$ cat src/rtl/systolic_ctrl.sv
// Sequencer for an N x N output-stationary systolic multiplier: holds A/B, feeds skewed edges, streams C row-major.
// Start-to-first-result 10 cycles at N=3; result beats hold until res_ready, operand writes accepted only in IDLE.
module systolic_ctrl #(
   parameter int BW = 8,
   parameter int N  = 3,
   parameter int CW = $clog2(N)
) (
   input  logic                  clk,
   input  logic                  rst_n,
   input  logic                  start,
   output logic                  busy,
   output logic                  done,
   input  logic                  ld_valid,
   output logic                  ld_ready,
   input  logic                  ld_sel,
   input  logic [CW-1:0]         ld_row,
   input  logic [CW-1:0]         ld_col,
   input  logic [BW-1:0]         ld_data,
   output logic                  arr_rst_n,
   output logic [N*BW-1:0]       row_x,
   output logic [N*BW-1:0]       col_y,
   input  logic [N*N*2*BW-1:0]   acc_i,
   output logic                  res_valid,
   input  logic                  res_ready,
   output logic [2*BW-1:0]       res_data,
   output logic [2*CW-1:0]       res_idx
);
   localparam int RW = 2 * BW;
   localparam int NN = N * N;
   localparam int TW = $clog2(NN + 3 * N);
   localparam logic [TW-1:0] FEED_LAST = TW'(3 * N - 3);
   localparam logic [TW-1:0] OUT_LAST  = TW'(NN - 1);
   localparam logic [CW:0]   N_IDX     = (CW + 1)'(N);

   typedef enum logic [2:0] {IDLE, CLEAR, FEED, CAPTURE, OUTPUT} state_t;

   state_t          state_q, state_d;
   logic [TW-1:0]   cnt_q, cnt_d;
   logic [BW-1:0]   a_q [N][N];
   logic [BW-1:0]   a_d [N][N];
   logic [BW-1:0]   b_q [N][N];
   logic [BW-1:0]   b_d [N][N];
   logic [RW-1:0]   c_q [NN];
   logic [RW-1:0]   c_d [NN];
   logic            done_q, done_d;
   logic            arr_rst_n_q, arr_rst_n_d;
   logic [N*BW-1:0] row_x_q, row_x_d;
   logic [N*BW-1:0] col_y_q, col_y_d;
   logic            res_valid_q, res_valid_d;
   logic [RW-1:0]   res_data_q, res_data_d;
   logic [2*CW-1:0] res_idx_q, res_idx_d;

   always_comb begin
      state_d    = state_q;
      cnt_d      = cnt_q;
      a_d        = a_q;
      b_d        = b_q;
      c_d        = c_q;
      done_d     = 1'b0;
      row_x_d    = '0;
      col_y_d    = '0;
      res_data_d = '0;
      res_idx_d  = '0;

      unique case (state_q)
         IDLE: begin
            if (ld_valid && ({1'b0, ld_row} < N_IDX) && ({1'b0, ld_col} < N_IDX)) begin
               if (ld_sel) b_d[ld_row][ld_col] = ld_data;
               else        a_d[ld_row][ld_col] = ld_data;
            end
            if (start) begin
               state_d = CLEAR;
               cnt_d   = '0;
            end
         end
         CLEAR: begin
            state_d = FEED;
            cnt_d   = '0;
         end
         FEED: begin
            if (cnt_q == FEED_LAST) begin
               state_d = CAPTURE;
               cnt_d   = '0;
            end else begin
               cnt_d = cnt_q + TW'(1);
            end
         end
         CAPTURE: begin
            for (int m = 0; m < NN; m++) c_d[m] = acc_i[m*RW +: RW];
            state_d = OUTPUT;
            cnt_d   = '0;
         end
         OUTPUT: begin
            if (res_valid_q && res_ready) begin
               if (cnt_q == OUT_LAST) begin
                  state_d = IDLE;
                  cnt_d   = '0;
                  done_d  = 1'b1;
               end else begin
                  cnt_d = cnt_q + TW'(1);
               end
            end
         end
         default: state_d = IDLE;
      endcase

      arr_rst_n_d = (state_d != CLEAR);
      res_valid_d = (state_d == OUTPUT);

      // Edge lane i carries element k at feed step i+k, which gives the diagonal skew with zero padding.
      for (int i = 0; i < N; i++) begin
         for (int k = 0; k < N; k++) begin
            if (state_d == FEED && cnt_d == TW'(i + k)) begin
               row_x_d[i*BW +: BW] = a_q[i][k];
               col_y_d[i*BW +: BW] = b_q[k][i];
            end
         end
      end

      // c_d already holds the freshly captured grid on the CAPTURE->OUTPUT edge.
      if (state_d == OUTPUT) begin
         for (int m = 0; m < NN; m++) begin
            if (cnt_d == TW'(m)) begin
               res_data_d = c_d[m];
               res_idx_d  = {CW'(m / N), CW'(m % N)};
            end
         end
      end
   end

   always_ff @(posedge clk) begin
      if (!rst_n) begin
         state_q     <= IDLE;
         cnt_q       <= '0;
         a_q         <= '{default: '0};
         b_q         <= '{default: '0};
         c_q         <= '{default: '0};
         done_q      <= 1'b0;
         arr_rst_n_q <= 1'b0;
         row_x_q     <= '0;
         col_y_q     <= '0;
         res_valid_q <= 1'b0;
         res_data_q  <= '0;
         res_idx_q   <= '0;
      end else begin
         state_q     <= state_d;
         cnt_q       <= cnt_d;
         a_q         <= a_d;
         b_q         <= b_d;
         c_q         <= c_d;
         done_q      <= done_d;
         arr_rst_n_q <= arr_rst_n_d;
         row_x_q     <= row_x_d;
         col_y_q     <= col_y_d;
         res_valid_q <= res_valid_d;
         res_data_q  <= res_data_d;
         res_idx_q   <= res_idx_d;
      end
   end

   assign busy      = (state_q != IDLE);
   assign ld_ready  = (state_q == IDLE);
   assign done      = done_q;
   assign arr_rst_n = arr_rst_n_q;
   assign row_x     = row_x_q;
   assign col_y     = col_y_q;
   assign res_valid = res_valid_q;
   assign res_data  = res_data_q;
   assign res_idx   = res_idx_q;

endmodule

$ cat config.mk
export PLATFORM = ihp-sg13g2
export DESIGN_NAME = systolic_ctrl
export DESIGN_NICKNAME = d
export VERILOG_FILES = /design/src/rtl/systolic_ctrl.sv
export SDC_FILE = /design/constraint.sdc
export NUM_CORES = 1
export LEC_CHECK = 0
export ABC_AREA = 1
export BUFFER_PORTS_ARGS = -buffer_cell sg13g2_buf_4
export CAP_MARGIN = 20
export CORE_MARGIN = 20
export CORE_UTILIZATION = 50
export CTS_CLUSTER_SIZE = 5
export DETAILED_ROUTE_END_ITERATION = 8
export GPL_TIMING_DRIVEN = 1
export MAX_ROUTING_LAYER = Metal4
export PLACE_DENSITY = 0.73
export SYNTH_ARGS = -nofsm -noshare
export SYNTH_HDL_FRONTEND = slang
export SYNTH_SLANG_ARGS = --single-unit
$ cat constraint.sdc
create_clock -name clk -period 1.76 [get_ports clk]
set_input_delay 0.088 -clock clk [delete_from_list [all_inputs] [get_ports clk]]
set_output_delay 0.088 -clock clk [all_outputs]
set_load 0.05 [all_outputs]
==> results of run 1 <==
## layout make-up
cell class                      instances  share of cell area [%]
Clock buffer                           98                   9.381
Clock inverter                          1                 0.01160
Inverter                               36                  0.5027
Multi-Input combinational cell       1277                   27.82
Sequential cell                       366                   38.23
Tie cell                              366                   5.661
Timing Repair Buffer                  648                   18.39
## stage by stage
| step | total power, W | instances | utilization [%] | cell area, um2 |
|---|---|---|---|---|
| 6_report | 0.02396 | 2792 | 73.79 | 46920 |
| 5_1_grt | 0.02441 | 2792 | 73.79 | 46920 |
| 4_1_cts | 0.02378 | 2751 | 71.81 | 45660 |
| 3_5_place_dp | 0.01251 | 2510 | 61.23 | 38930 |
| 3_3_place_gp | 0.01250 | 2510 | 61.23 | 38930 |
| 2_1_floorplan | 0.01209 | 2195 | - | 35250 |
## cell families (layout without fill, tap and decap cells)
kind of cell           Yosys count  in the layout
and+or+nand+nor                780            780
AOI/OAI and AO/OA              385            385
DFF                            366            366
buffers and inverters          186            783
muxes                          112            112
other                            1            366
## power by group
part	switching (W)	internal (W)
Sequential	0.0000262	0.0114
Clock	0.00320	0.00798
Combinational	0.000695	0.000651
Total	0.00392	0.0200
## layout by cell type, fill, tap and decap left out
cell,instances
buf_4,250
buf_2,37
nand2_2,37
nor4_1,11
dfrbpq_1,362
o21ai_1,177
nand2b_1,32
buf_16,102
nor4_2,1
buf_1,181
nor2_2,64
a221oi_1,1
nor3_2,9
dfrbpq_2,4
a21oi_2,52
inv_1,27
a21oi_1,155
inv_2,6
nand2b_2,1
inv_4,3
nand4_1,1
nand2_1,115
mux2_1,112
and2_2,9
nor3_1,5
inv_8,1
nor2b_2,76
tiehi,366
nand3b_1,1
and2_1,122
dlygate4sd3_1,141
buf_8,35
nor2b_1,72
nand3_1,108
nor2_1,116
## worst reg2reg max path, delay by kind of cell, from the launching register on
kind	cells	stage delay, ns
compound gates	2	0.11
buf+inv	3	0.25
flops	1	0.18
simple gates	10	1.12
## sequential cells by signal, summed over array words and instances, names as in the netlist
register,cells
b_q,72
row_x,24
done,1
state_q,3
a_q,72
res_data,16
c_q,144
col_y,24
arr_rst_n,1
res_idx,4
cnt_q,5
## what timing repair did
item | 4_1_cts | 5_1_grt
hold endpoints to repair | 151 | 3
hold buffers | 138 | 3
setup buffers | 4 | 38
pin swaps | 2 | 34
endpoints found under the setup margin | 59 | 146
gates resized for setup | 6 | 174
## per-layer routing
layer	share of wire, %	vias up
Metal1	-	7926
Metal2	55	7428
Metal3	39	604
Metal5	0	-
Metal4	6.1	0
## worst max-delay path by stage
stage,cells after the start,slack (ns),endpoint
final,15,-0.02,row_x[20]$_SDFF_PN0_
after global routing,17,-0.14,res_data[8]$_SDFF_PN0_
after CTS,15,-0.006,row_x[13]$_SDFF_PN0_
after detailed placement,13,-0.12,col_y[7]$_SDFF_PN0_
after global placement,13,-0.04,col_y[7]$_SDFF_PN0_
after floorplan,12,0.002,b_q[23]$_SDFFE_PN0P_
==> reports/metrics.json, run 1 <==
{
  "area.sequential_mm2": 0.01794,
  "failed_checks": "fanout limit, setup timing",
  "yosys.cell_count.top_type": "dfrbpq_1",
  "drv_fanout": 1,
  "pre_cts_ws_ns": -0.1213,
  "drt-vias-per-instance": 5.716,
  "tritoncts.num_buffers": 91,
  "worstHoldPathType": "in2reg",
  "cts.root.buffer_cell": "buf_8",
  "status": "finished, violations left",
  "final.setup.worst_slack_ns": -0.02020,
  "postSynthCellCount": 1830,
  "synthDistinctLibCells": 28,
  "hold_viol": 0,
  "synth_top_area_cell": "dfrbpq_1",
  "first_global_vias": 15980,
  "first_iter_violations": 1053,
  "postRouteWirelength_mm": 82.26,
  "drt_drc_violations_left": 0,
  "max_freq_mhz": 561.7,
  "finish.net_count": 2948,
  "cp_data_required_time_ns": 2.03,
  "whs_path_depth": 4,
  "synth_top_cells_by_count": "dfrbpq_1 (366), o21ai_1 (177), a21oi_1 (161), nor2_1 (152)",
  "fillerInstances": 2558,
  "cts_h_tree_depth": 4,
  "rr_endpoint": "row_x[20]$_SDFF_PN0_",
  "dp_hpwl_mm": 57.68,
  "worst-slew-pin-transition_ns": 0.3716,
  "clk-insertion-delay-late_ns": 0.41,
  "grt-ovfl-total": 0,
  "effective_utilization_at_floorplan_pct": 51.26,
  "rr_startpoint": "state_q[0]$_SDFF_PN0_",
  "worstPathBufferInverterCount": 3,
  "report.final.slew_viol_count": 0,
  "timing.final.crit_share_pct": 101.1,
  "syn-mean-instance-area_um2": 17.81,
  "routedWlPerCell_um": 29.46,
  "setup-tns-final_ns": -0.1153,
  "synth_simple_gate_area_share_pct": 21.14,
  "total_standard_cell_area_after_synthesis_mm2": 0.03260,
  "synth.top_cells.by_area": "dfrbpq_1 (55%), mux2_1 (6.2%), o21ai_1 (4.9%), a21oi_1 (4.5%), and2_1 (3.6%)",
  "worstPathCellList": "nor2_2 -> nor2_2 -> inv_2 -> nand3_1 -> nor2_1 -> nand2_1 -> nand2_2 -> nand2_2 -> nor2_2 -> nand2_2 -> buf_8 -> buf_16 -> nor2b_2 -> a21oi_2 -> a21oi_2",
  "multi_input_logic_area_mm2": 0.01305,
  "grt.total_usage_pct": 16.33,
  "timing.reg2reg.setup_slack_ns": -0.02,
  "nWellTaps": 0,
  "setup-violations-final": 15,
  "route.metal3.wl_mm": 32.01,
  "synth_top_area_share_pct": 55.01,
  "gpl.final_weighted_congestion": 0.7057,
  "i_o_pin_cnt": 235,
  "grt_first_pass_wirelength_mm": 119.2,
  "detailroute.wirelength.metal4_mm": 5.015,
  "cp_top_family": "simple AND/OR/NAND/NOR gates",
  "cts-root-to-sink-buffers": 3,
  "place.port_buffers": 234,
  "cts.reportedPaths.clkPinSlew_ns": 0.02,
  "num_vias": 15960,
  "main_combinational_cell_family_by_area_after_synthesis": "simple AND/OR/NAND/NOR gates",
  "floorplan.die.width_um": 295.3,
  "gr-usage-metal4_pct": 1.022,
  "synth-compound-area-share_pct": 11.50,
  "rr_worst_depth": 15,
  "synthFlopType": "dfrbpq_1",
  "worst-setup-path-type": "reg2reg",
  "synth_warnings": 1,
  "synthMuxAreaShare_pct": 6.234,
  "synth.yosys.seq_area_share_pct": 55.01,
  "wirelength_metal2_mm": 45.23,
  "worstPathMaxFanout": 8,
  "clock_sinks": 366,
  "max_cap_violations": 0,
  "setup.worst_path.start": "state_q[0]$_SDFF_PN0_",
  "min_period_ns": 1.780,
  "slew-limit-headroom_pct": 85.18,
  "critPathSlowestCell": "dfrbpq_2",
  "dieHeight_um": 295.3,
  "kind_of_end_point_of_the_critical_path": "flop",
  "final.setup_skew_ns": 0.009709,
  "tritoncts_clock_tree": "done",
  "yosys_register_bits": 366,
  "grt_max_degree": 17,
  "worstHoldEndpoint": "c_q[30]$_SDFF_PN0_",
  "share_of_layout_cells_above_drive_strength_1_pct": 24.61,
  "final.hold.worst_slack_ns": 0.01750,
  "timing.critical_path.from_type": "flop",
  "synth_xor_xnor_area_share_pct": 0,
  "areaGrowthSynthToFinish_pct": 43.95,
  "core-area_mm2": 0.06359,
  "antennaDiodeCount": 0,
  "setup_repair_after_global_routing_missed_its_margin": "true",
  "critical_path_s_largest_stage_delay_ns": 0.18,
  "critical_path_arrival_ns": 2.05,
  "metal2_usage_pct": 31.20,
  "hold_path.startpoint": "acc_i[126]",
  "power-per-cell-area_mw_per_mm2": 510.6,
  "num_rows": 66,
  "grt.busiest_layer": "Metal2",
  "p_leak_nw": 1484,
  "design.die.area_mm2": 0.08722,
  "use_metal3_pct": 16.68,
  "ir_worst_vdd_uv": 7625,
  "drt_first_pass_iters": 5,
  "final_antenna_net_count": 0,
  "grt_antenna_before_repair": 0
}
(Power assumes the default switching activity.)
==> run 2, diff against run 1 <==
--- a/config.mk
+++ b/config.mk
@@ -8,13 +8,13 @@
 export ABC_AREA = 1
 export BUFFER_PORTS_ARGS = -buffer_cell sg13g2_buf_4
 export CAP_MARGIN = 20
-export CORE_MARGIN = 20
 export CORE_UTILIZATION = 50
 export CTS_CLUSTER_SIZE = 5
 export DETAILED_ROUTE_END_ITERATION = 8
 export GPL_TIMING_DRIVEN = 1
 export MAX_ROUTING_LAYER = Metal4
 export PLACE_DENSITY = 0.73
+export SKIP_LAST_GASP = 1
 export SYNTH_ARGS = -nofsm -noshare
 export SYNTH_HDL_FRONTEND = slang
 export SYNTH_SLANG_ARGS = --single-unit
==> reports/metrics.json, run 2 (synthesized netlist as in run 1, its figures left out) <==
{
  "worstHoldPathType": "in2reg",
  "final.setup.worst_slack_ns": 0.01185,
  "final_cell_area_mm2": 0.04689,
  "number_of_flip_flops_in_the_largest_register": 144,
  "timing.reg2reg.setup_slack_ns": 0.01,
  "placedInstanceArea_mm2": 0.03915,
  "slew-limit-headroom_pct": 85.23,
  "status": "finished, violations left",
  "multi_input_logic_area_mm2": 0.01295,
  "drt_drc_violations_left": 0,
  "cp_data_required_time_ns": 2.05,
  "routedWlPerCell_um": 28.77,
  "crit_path_frequent_cell": "nand2_2",
  "place.port_buffers": 234,
  "grt.total_usage_pct": 16.78,
  "cts-root-to-sink-buffers": 3,
  "first_global_vias": 15870,
  "grt-ovfl-total": 0,
  "core-area_mm2": 0.06455,
  "nWellTaps": 0,
  "setup-tns-final_ns": 0,
  "setup_repair_after_global_routing_missed_its_margin": "true",
  "p_leak_nw": 1552,
  "cts.reportedPaths.clkPinSlew_ns": 0.02,
  "clk-insertion-delay-late_ns": 0.41,
  "final_antenna_net_count": 0,
  "mostFrequentLayoutCells": "tiehi (366), dfrbpq_1 (359), buf_4 (258)",
  "worstPathBufferInverterCount": 3,
  "kind_of_end_point_of_the_critical_path": "flop",
  "grt_first_pass_wirelength_mm": 118.1,
  "final_common_cell": "tiehi",
  "final.setup_skew_ns": 0.009647,
  "drt_first_pass_iters": 4,
  "ir_worst_vdd_uv": 9867,
  "share_of_layout_cells_above_drive_strength_1_pct": 24.37,
  "worst-slew-pin-transition_ns": 0.3704,
  "design.die.area_mm2": 0.08429,
  "worst-setup-path-type": "reg2reg",
  "max_cap_violations": 0,
  "drv_fanout": 1,
  "finish.net_count": 2955,
  "report.final.slew_viol_count": 0,
  "num_vias": 15910,
  "num_rows": 67,
  "critPathSlowestCell": "dfrbpq_2",
  "drt-vias-per-instance": 5.685,
  "dieHeight_um": 290.3,
  "max_freq_mhz": 572.0,
  "setup-violations-final": 0,
  "tritoncts.num_buffers": 91,
  "critical_path_cell_count": 18,
  "antennaDiodeCount": 0,
  "whs_path_depth": 4,
  "cts_h_tree_depth": 4,
  "final_core_util_pct": 72.64,
  "timing.critical_path.from_type": "flop",
  "first_iter_violations": 1089,
  "rr_worst_depth": 18,
  "hold_viol": 0,
  "top_register": "c_q",
  "effective_utilization_at_floorplan_pct": 50.50,
  "grt_antenna_before_repair": 0,
  "tritoncts_clock_tree": "done",
  "floorplan.die.width_um": 290.3,
  "failed_checks": "fanout limit",
  "i_o_pin_cnt": 235,
  "dp_hpwl_mm": 56.44,
  "postRouteWirelength_mm": 80.54,
  "reg_top3": "c_q (144), a_q (72), b_q (72)",
  "areaGrowthSynthToFinish_pct": 43.86,
  "critical_path_arrival_ns": 2.04,
  "grt_max_degree": 17,
  "clock_sinks": 366,
  "worstPathMaxFanout": 8,
  "fillerInstances": 2626,
  "min_period_ns": 1.748,
  "power-per-cell-area_mw_per_mm2": 510.3,
  "critical_path_s_largest_stage_delay_ns": 0.19,
  "pre_cts_ws_ns": -0.08156,
  "gpl.final_weighted_congestion": 0.6174,
  "timing.final.crit_share_pct": 99.33,
  "area.sequential_mm2": 0.01794,
  "cts.root.buffer_cell": "buf_8",
  "cp_top_family": "simple AND/OR/NAND/NOR gates",
  "final.hold.worst_slack_ns": 0.02950,
  "worstPathCellList": "nor2_2 -> inv_2 -> nor2_2 -> nand2_2 -> nand2_1 -> nand2_1 -> nand2_2 -> nand2_2 -> nand2_2 -> nor2_2 -> buf_2 -> buf_8 -> nand2_1 -> nand2_1 -> nor2_2 -> nand2_2 -> nor2b_2 -> nor2b_2"
}
-- run 2: changes by cell type in the layout (fill, tap and decap cells not counted), moves of 4 or more --
cell / delta
nand2_1: -6
nor3_2: -5
nor2_1: +8
buf_4: +8
nand2_2: +6
buf_2: +5
a21oi_1: +4
buf_1: -8
nor3_1: +5
nor2b_1: +10
a21oi_2: -4
nor2_2: -8
nor2b_2: -10
-- run 2: routing by layer --
metal / global-route usage, % / wire [um]
Metal2: 32.81 / 44850
Metal3: 16.80 / 31080
Metal4: 0.7163 / 4605
Metal5: - / 0
-- run 2: final timing paths --
check,from,to
min reg2reg,a_q[23]$_SDFFE_PN0P_,row_x[23]$_SDFF_PN0_
max,state_q[0]$_SDFF_PN0_,res_data[12]$_SDFF_PN0_
min,acc_i[65],c_q[65]$_SDFF_PN0_
max reg2reg,state_q[0]$_SDFF_PN0_,res_data[12]$_SDFF_PN0_
-- run 2: worst register-to-register path: stages, from the launching register on --
cell      delay (ns)
dfrbpq_2        0.19
nor2_2          0.13
inv_2           0.09
nor2_2          0.10
nand2_2         0.08
nand2_1         0.06
nand2_1         0.08
nand2_2         0.05
nand2_2         0.10
nand2_2         0.08
nor2_2          0.07
buf_2           0.09
buf_8           0.09
nand2_1         0.04
nand2_1         0.08
nor2_2          0.12
nand2_2         0.07
nor2b_2         0.06
nor2b_2         0.05
-- run 2: final cells by class --
cell class              instances  share of cell area [%]
inverters                      36                  0.5069
clock buffers                  98                   9.387
multi-input cells            1277                   27.62
clock inverters                 1                 0.01161
repair buffers                655                   18.54
tie cells                     366                   5.665
flip-flops and latches        366                   38.26
-- run 2: timing repair --
action	in CTS	in global routing
pin swaps	3	46
endpoints found under the hold margin	158	0
hold buffers	144	0
setup buffers	4	37
resized for setup	6	145
endpoints found under the setup margin	34	152
-- run 2: power by group --
part           total [W]  switching [W]  internal (W)
clock             0.0111        0.00315       0.00798
sequential        0.0114      0.0000247        0.0114
combinational    0.00137       0.000698      0.000667
-- run 2: metrics by stage --
stage	instances	power, W
after global placement	2516	0.01251
after CTS	2763	0.02379
after global routing	2799	0.02441
after floorplan	2195	0.01209
after detailed placement	2516	0.01253
final	2799	0.02393
==> run 3, diff against run 2 <==
--- a/config.mk
+++ b/config.mk
@@ -5,9 +5,9 @@
 export SDC_FILE = /design/constraint.sdc
 export NUM_CORES = 1
 export LEC_CHECK = 0
-export ABC_AREA = 1
 export BUFFER_PORTS_ARGS = -buffer_cell sg13g2_buf_4
 export CAP_MARGIN = 20
+export CORE_MARGIN = 22
 export CORE_UTILIZATION = 50
 export CTS_CLUSTER_SIZE = 5
 export DETAILED_ROUTE_END_ITERATION = 8
==> reports/metrics.json, run 3 <==
{
  "status": "finished, violations left",
  "failed_checks": "fanout limit, setup timing",
  "final.hold.worst_slack_ns": 0.07851,
  "final.setup_skew_ns": 0.01066,
  "drt-vias-per-instance": 5.784,
  "critical_path_arrival_ns": 2.12,
  "timing.critical_path.from_type": "flop",
  "synth_top_area_share_pct": 54.13,
  "top_register": "c_q",
  "tritoncts_clock_tree": "done",
  "worstPathCellList": "nor4_2 -> nand2_1 -> a221oi_1 -> buf_1 -> nand3b_1 -> buf_2 -> nor3_2 -> buf_1 -> buf_2 -> buf_1 -> a221oi_1 -> a21oi_1",
  "setup_repair_after_global_routing_missed_its_margin": "true",
  "postSynthCellCount": 1896,
  "final_antenna_net_count": 0,
  "min_period_ns": 1.844,
  "first_global_vias": 17210,
  "synth_top_cells_by_count": "nand2_1 (395), dfrbpq_1 (366), a21oi_1 (298), o21ai_1 (113), buf_1 (111)",
  "critPathSlowestCell": "a221oi_1",
  "grt-ovfl-total": 0,
  "synth.yosys.seq_area_share_pct": 54.13,
  "cp_data_required_time_ns": 2.03,
  "power_switching_share_pct": 16.05,
  "yosys.cell_count.top_type": "nand2_1",
  "cts.root.buffer_cell": "buf_8",
  "clkPwrFrac_pct": 46.8,
  "final.setup.worst_slack_ns": -0.08432,
  "total_standard_cell_area_after_synthesis_mm2": 0.03313,
  "antennaDiodeCount": 0,
  "effective_utilization_at_floorplan_pct": 50.84,
  "dp_hpwl_mm": 61.07,
  "grt_antenna_before_repair": 0,
  "route.metal3.wl_mm": 35.13,
  "setup-tns-final_ns": -1.786,
  "seqPwrFrac_pct": 47.8,
  "dieHeight_um": 301.4,
  "ir_worst_vdd_uv": 12220,
  "worstPathMaxFanout": 5,
  "design.die.area_mm2": 0.09084,
  "worstHoldEndpoint": "c_q[40]$_SDFF_PN0_",
  "place.port_buffers": 234,
  "worst-slew-pin-transition_ns": 0.3475,
  "rr_worst_depth": 12,
  "max_freq_mhz": 542.2,
  "worstPathBufferInverterCount": 5,
  "p_leak_nw": 1511,
  "timing.reg2reg.setup_slack_ns": -0.08,
  "final_common_cell": "nand2_1",
  "first_iter_violations": 1186,
  "num_rows": 67,
  "post-place-cells": 2620,
  "hold_viol": 0,
  "tritoncts.num_buffers": 91,
  "max_cap_violations": 0,
  "yosys_register_bits": 366,
  "power_report.internal_total_w": 0.02000,
  "worst-setup-path-type": "reg2reg",
  "synth_top_area_cell": "dfrbpq_1",
  "whs_path_depth": 4,
  "timing.final.crit_share_pct": 104.8,
  "hold_path.startpoint": "acc_i[104]",
  "drt_drc_violations_left": 0,
  "crit_path_frequent_cell": "buf_1",
  "finalPower_w": 0.02383,
  "synth.top_cells.by_area": "dfrbpq_1 (54%), nand2_1 (8.7%), a21oi_1 (8.2%), mux2_1 (5.9%), o21ai_1 (3.1%)",
  "clock_sinks": 366,
  "power-per-cell-area_mw_per_mm2": 493.2,
  "finish.net_count": 3104,
  "share_of_layout_cells_above_drive_strength_1_pct": 18.77,
  "critical_path_s_largest_stage_delay_ns": 0.27,
  "fillerInstances": 2593,
  "number_of_flip_flops_in_the_largest_register": 144,
  "clk-insertion-delay-late_ns": 0.41,
  "wirelength_metal2_mm": 45.01,
  "kind_of_end_point_of_the_critical_path": "flop",
  "cts-root-to-sink-buffers": 3,
  "areaGrowthSynthToFinish_pct": 45.84,
  "synth_warnings": 1,
  "synthDistinctLibCells": 37,
  "report.final.slew_viol_count": 0,
  "grt.total_usage_pct": 16.71,
  "cts.reportedPaths.clkPinSlew_ns": 0.02,
  "worstHoldPathType": "in2reg",
  "grt_first_pass_wirelength_mm": 127.1,
  "instances_no_fill": 2952,
  "slew-limit-headroom_pct": 86.14,
  "drv_fanout": 1,
  "floorplan.die.width_um": 301.4,
  "rr_endpoint": "res_data[1]$_SDFF_PN0_",
  "combinationalPowerShare_pct": 5.4,
  "i_o_pin_cnt": 235,
  "postRouteWirelength_mm": 85.52,
  "nWellTaps": 0,
  "power.switching_w": 0.003823,
  "grt_max_degree": 17,
  "cts_h_tree_depth": 4,
  "routedWlPerCell_um": 28.97,
  "final_core_util_pct": 74.15,
  "drt_first_pass_iters": 5,
  "synthFlopType": "dfrbpq_1",
  "gpl.final_weighted_congestion": 0.6575,
  "detailroute.wirelength.metal4_mm": 5.386,
  "syn-mean-instance-area_um2": 17.47,
  "cp_top_family": "compound AO/OA/AOI/OAI gates",
  "core-area_mm2": 0.06516,
  "rr_startpoint": "cnt_q[2]$_SDFF_PN0_",
  "setup-violations-final": 57,
  "reg_top3": "c_q (144), a_q (72), b_q (72)",
  "mostFrequentLayoutCells": "nand2_1 (380), tiehi (366), dfrbpq_1 (360)",
  "num_vias": 17080
}
==> run 3: how the worst max path moves through the flow <==
stage / start / to / slack [ns] / cells past startpoint
3_5_place_dp: cnt_q[2]$_SDFF_PN0_ / res_data[13]$_SDFF_PN0_ / -0.15 / 9
5_1_grt: state_q[2]$_SDFF_PN0_ / row_x[17]$_SDFF_PN0_ / -0.15 / 11
3_3_place_gp: cnt_q[0]$_SDFF_PN0_ / res_data[8]$_SDFF_PN0_ / -0.11 / 11
2_1_floorplan: state_q[2]$_SDFF_PN0_ / a_q[45]$_SDFFE_PN0P_ / 0.02 / 11
6_report: cnt_q[2]$_SDFF_PN0_ / res_data[1]$_SDFF_PN0_ / -0.08 / 12
4_1_cts: cnt_q[1]$_SDFF_PN0_ / res_data[8]$_SDFF_PN0_ / -0.03 / 12
==> run 3: area by class of cell <==
cell class,instances,area [um2],area share [%]
Clock inverter,1,5.443,0.01127
Clock buffer,102,4431,9.171
Inverter,11,59.88,0.1239
Multi-Input combinational cell,1308,13080,27.07
Tie cell,366,2656,5.498
Sequential cell,366,17940,37.14
Timing Repair Buffer,798,10140,20.99
==> run 3: layer usage <==
metal / global-route usage [%] / share of wire, % / vias up
Metal1: - / - / 8523
Metal2: 31.02 / 53 / 7813
Metal3: 18.02 / 41 / 739
Metal4: 0.7434 / 6.3 / 0
Metal5: - / 0 / -
==> run 3: power groups by stage <==
stage	Combinational (W)	Sequential (W)	Clock, W
2_1_floorplan	0.000513	0.0115	0
3_3_place_gp	0.000914	0.0115	0
3_5_place_dp	0.000921	0.0115	0
4_1_cts	0.00117	0.0114	0.0112
5_1_grt	0.00137	0.0114	0.0115
6_report	0.00128	0.0114	0.0112
==> run 3: cells by family after synthesis <==
| kind of cell | count (synthesis) | share of synthesized area, % |
|---|---|---|
| AND/OR/NAND/NOR | 663 | 16.41 |
| AO/OA/AOI/OAI | 531 | 15.67 |
| flip-flops | 366 | 54.13 |
| buffers and inverters | 221 | 7.181 |
| multiplexers | 113 | 6.551 |
| XOR/XNOR | 1 | 0.04382 |
| other | 1 | 0.02191 |
==> run 3: worst min-delay path, delay by kind of cell <==
| kind | cells | cell delay [ns] |
|---|---|---|
| simple gates | 1 | 0.08 |
| buf+inv | 2 | 0.14 |
| mux | 1 | 0.13 |
==> run 3: repair_timing <==
item	4_1_cts	5_1_grt
setup buffers	43	37
endpoints found under the hold margin	206	1
hold buffers	152	2
endpoints found under the setup margin	64	131
pin swaps	21	120
gates resized for setup	31	114
==> run 3: through the flow <==
stage,worst slack [ns],area (um2)
floorplan,0.02387,35780
global placement,-0.1135,39970
detailed placement,-0.1486,39970
CTS,-0.03209,47350
global route,-0.1504,48310
finish,-0.08432,48310
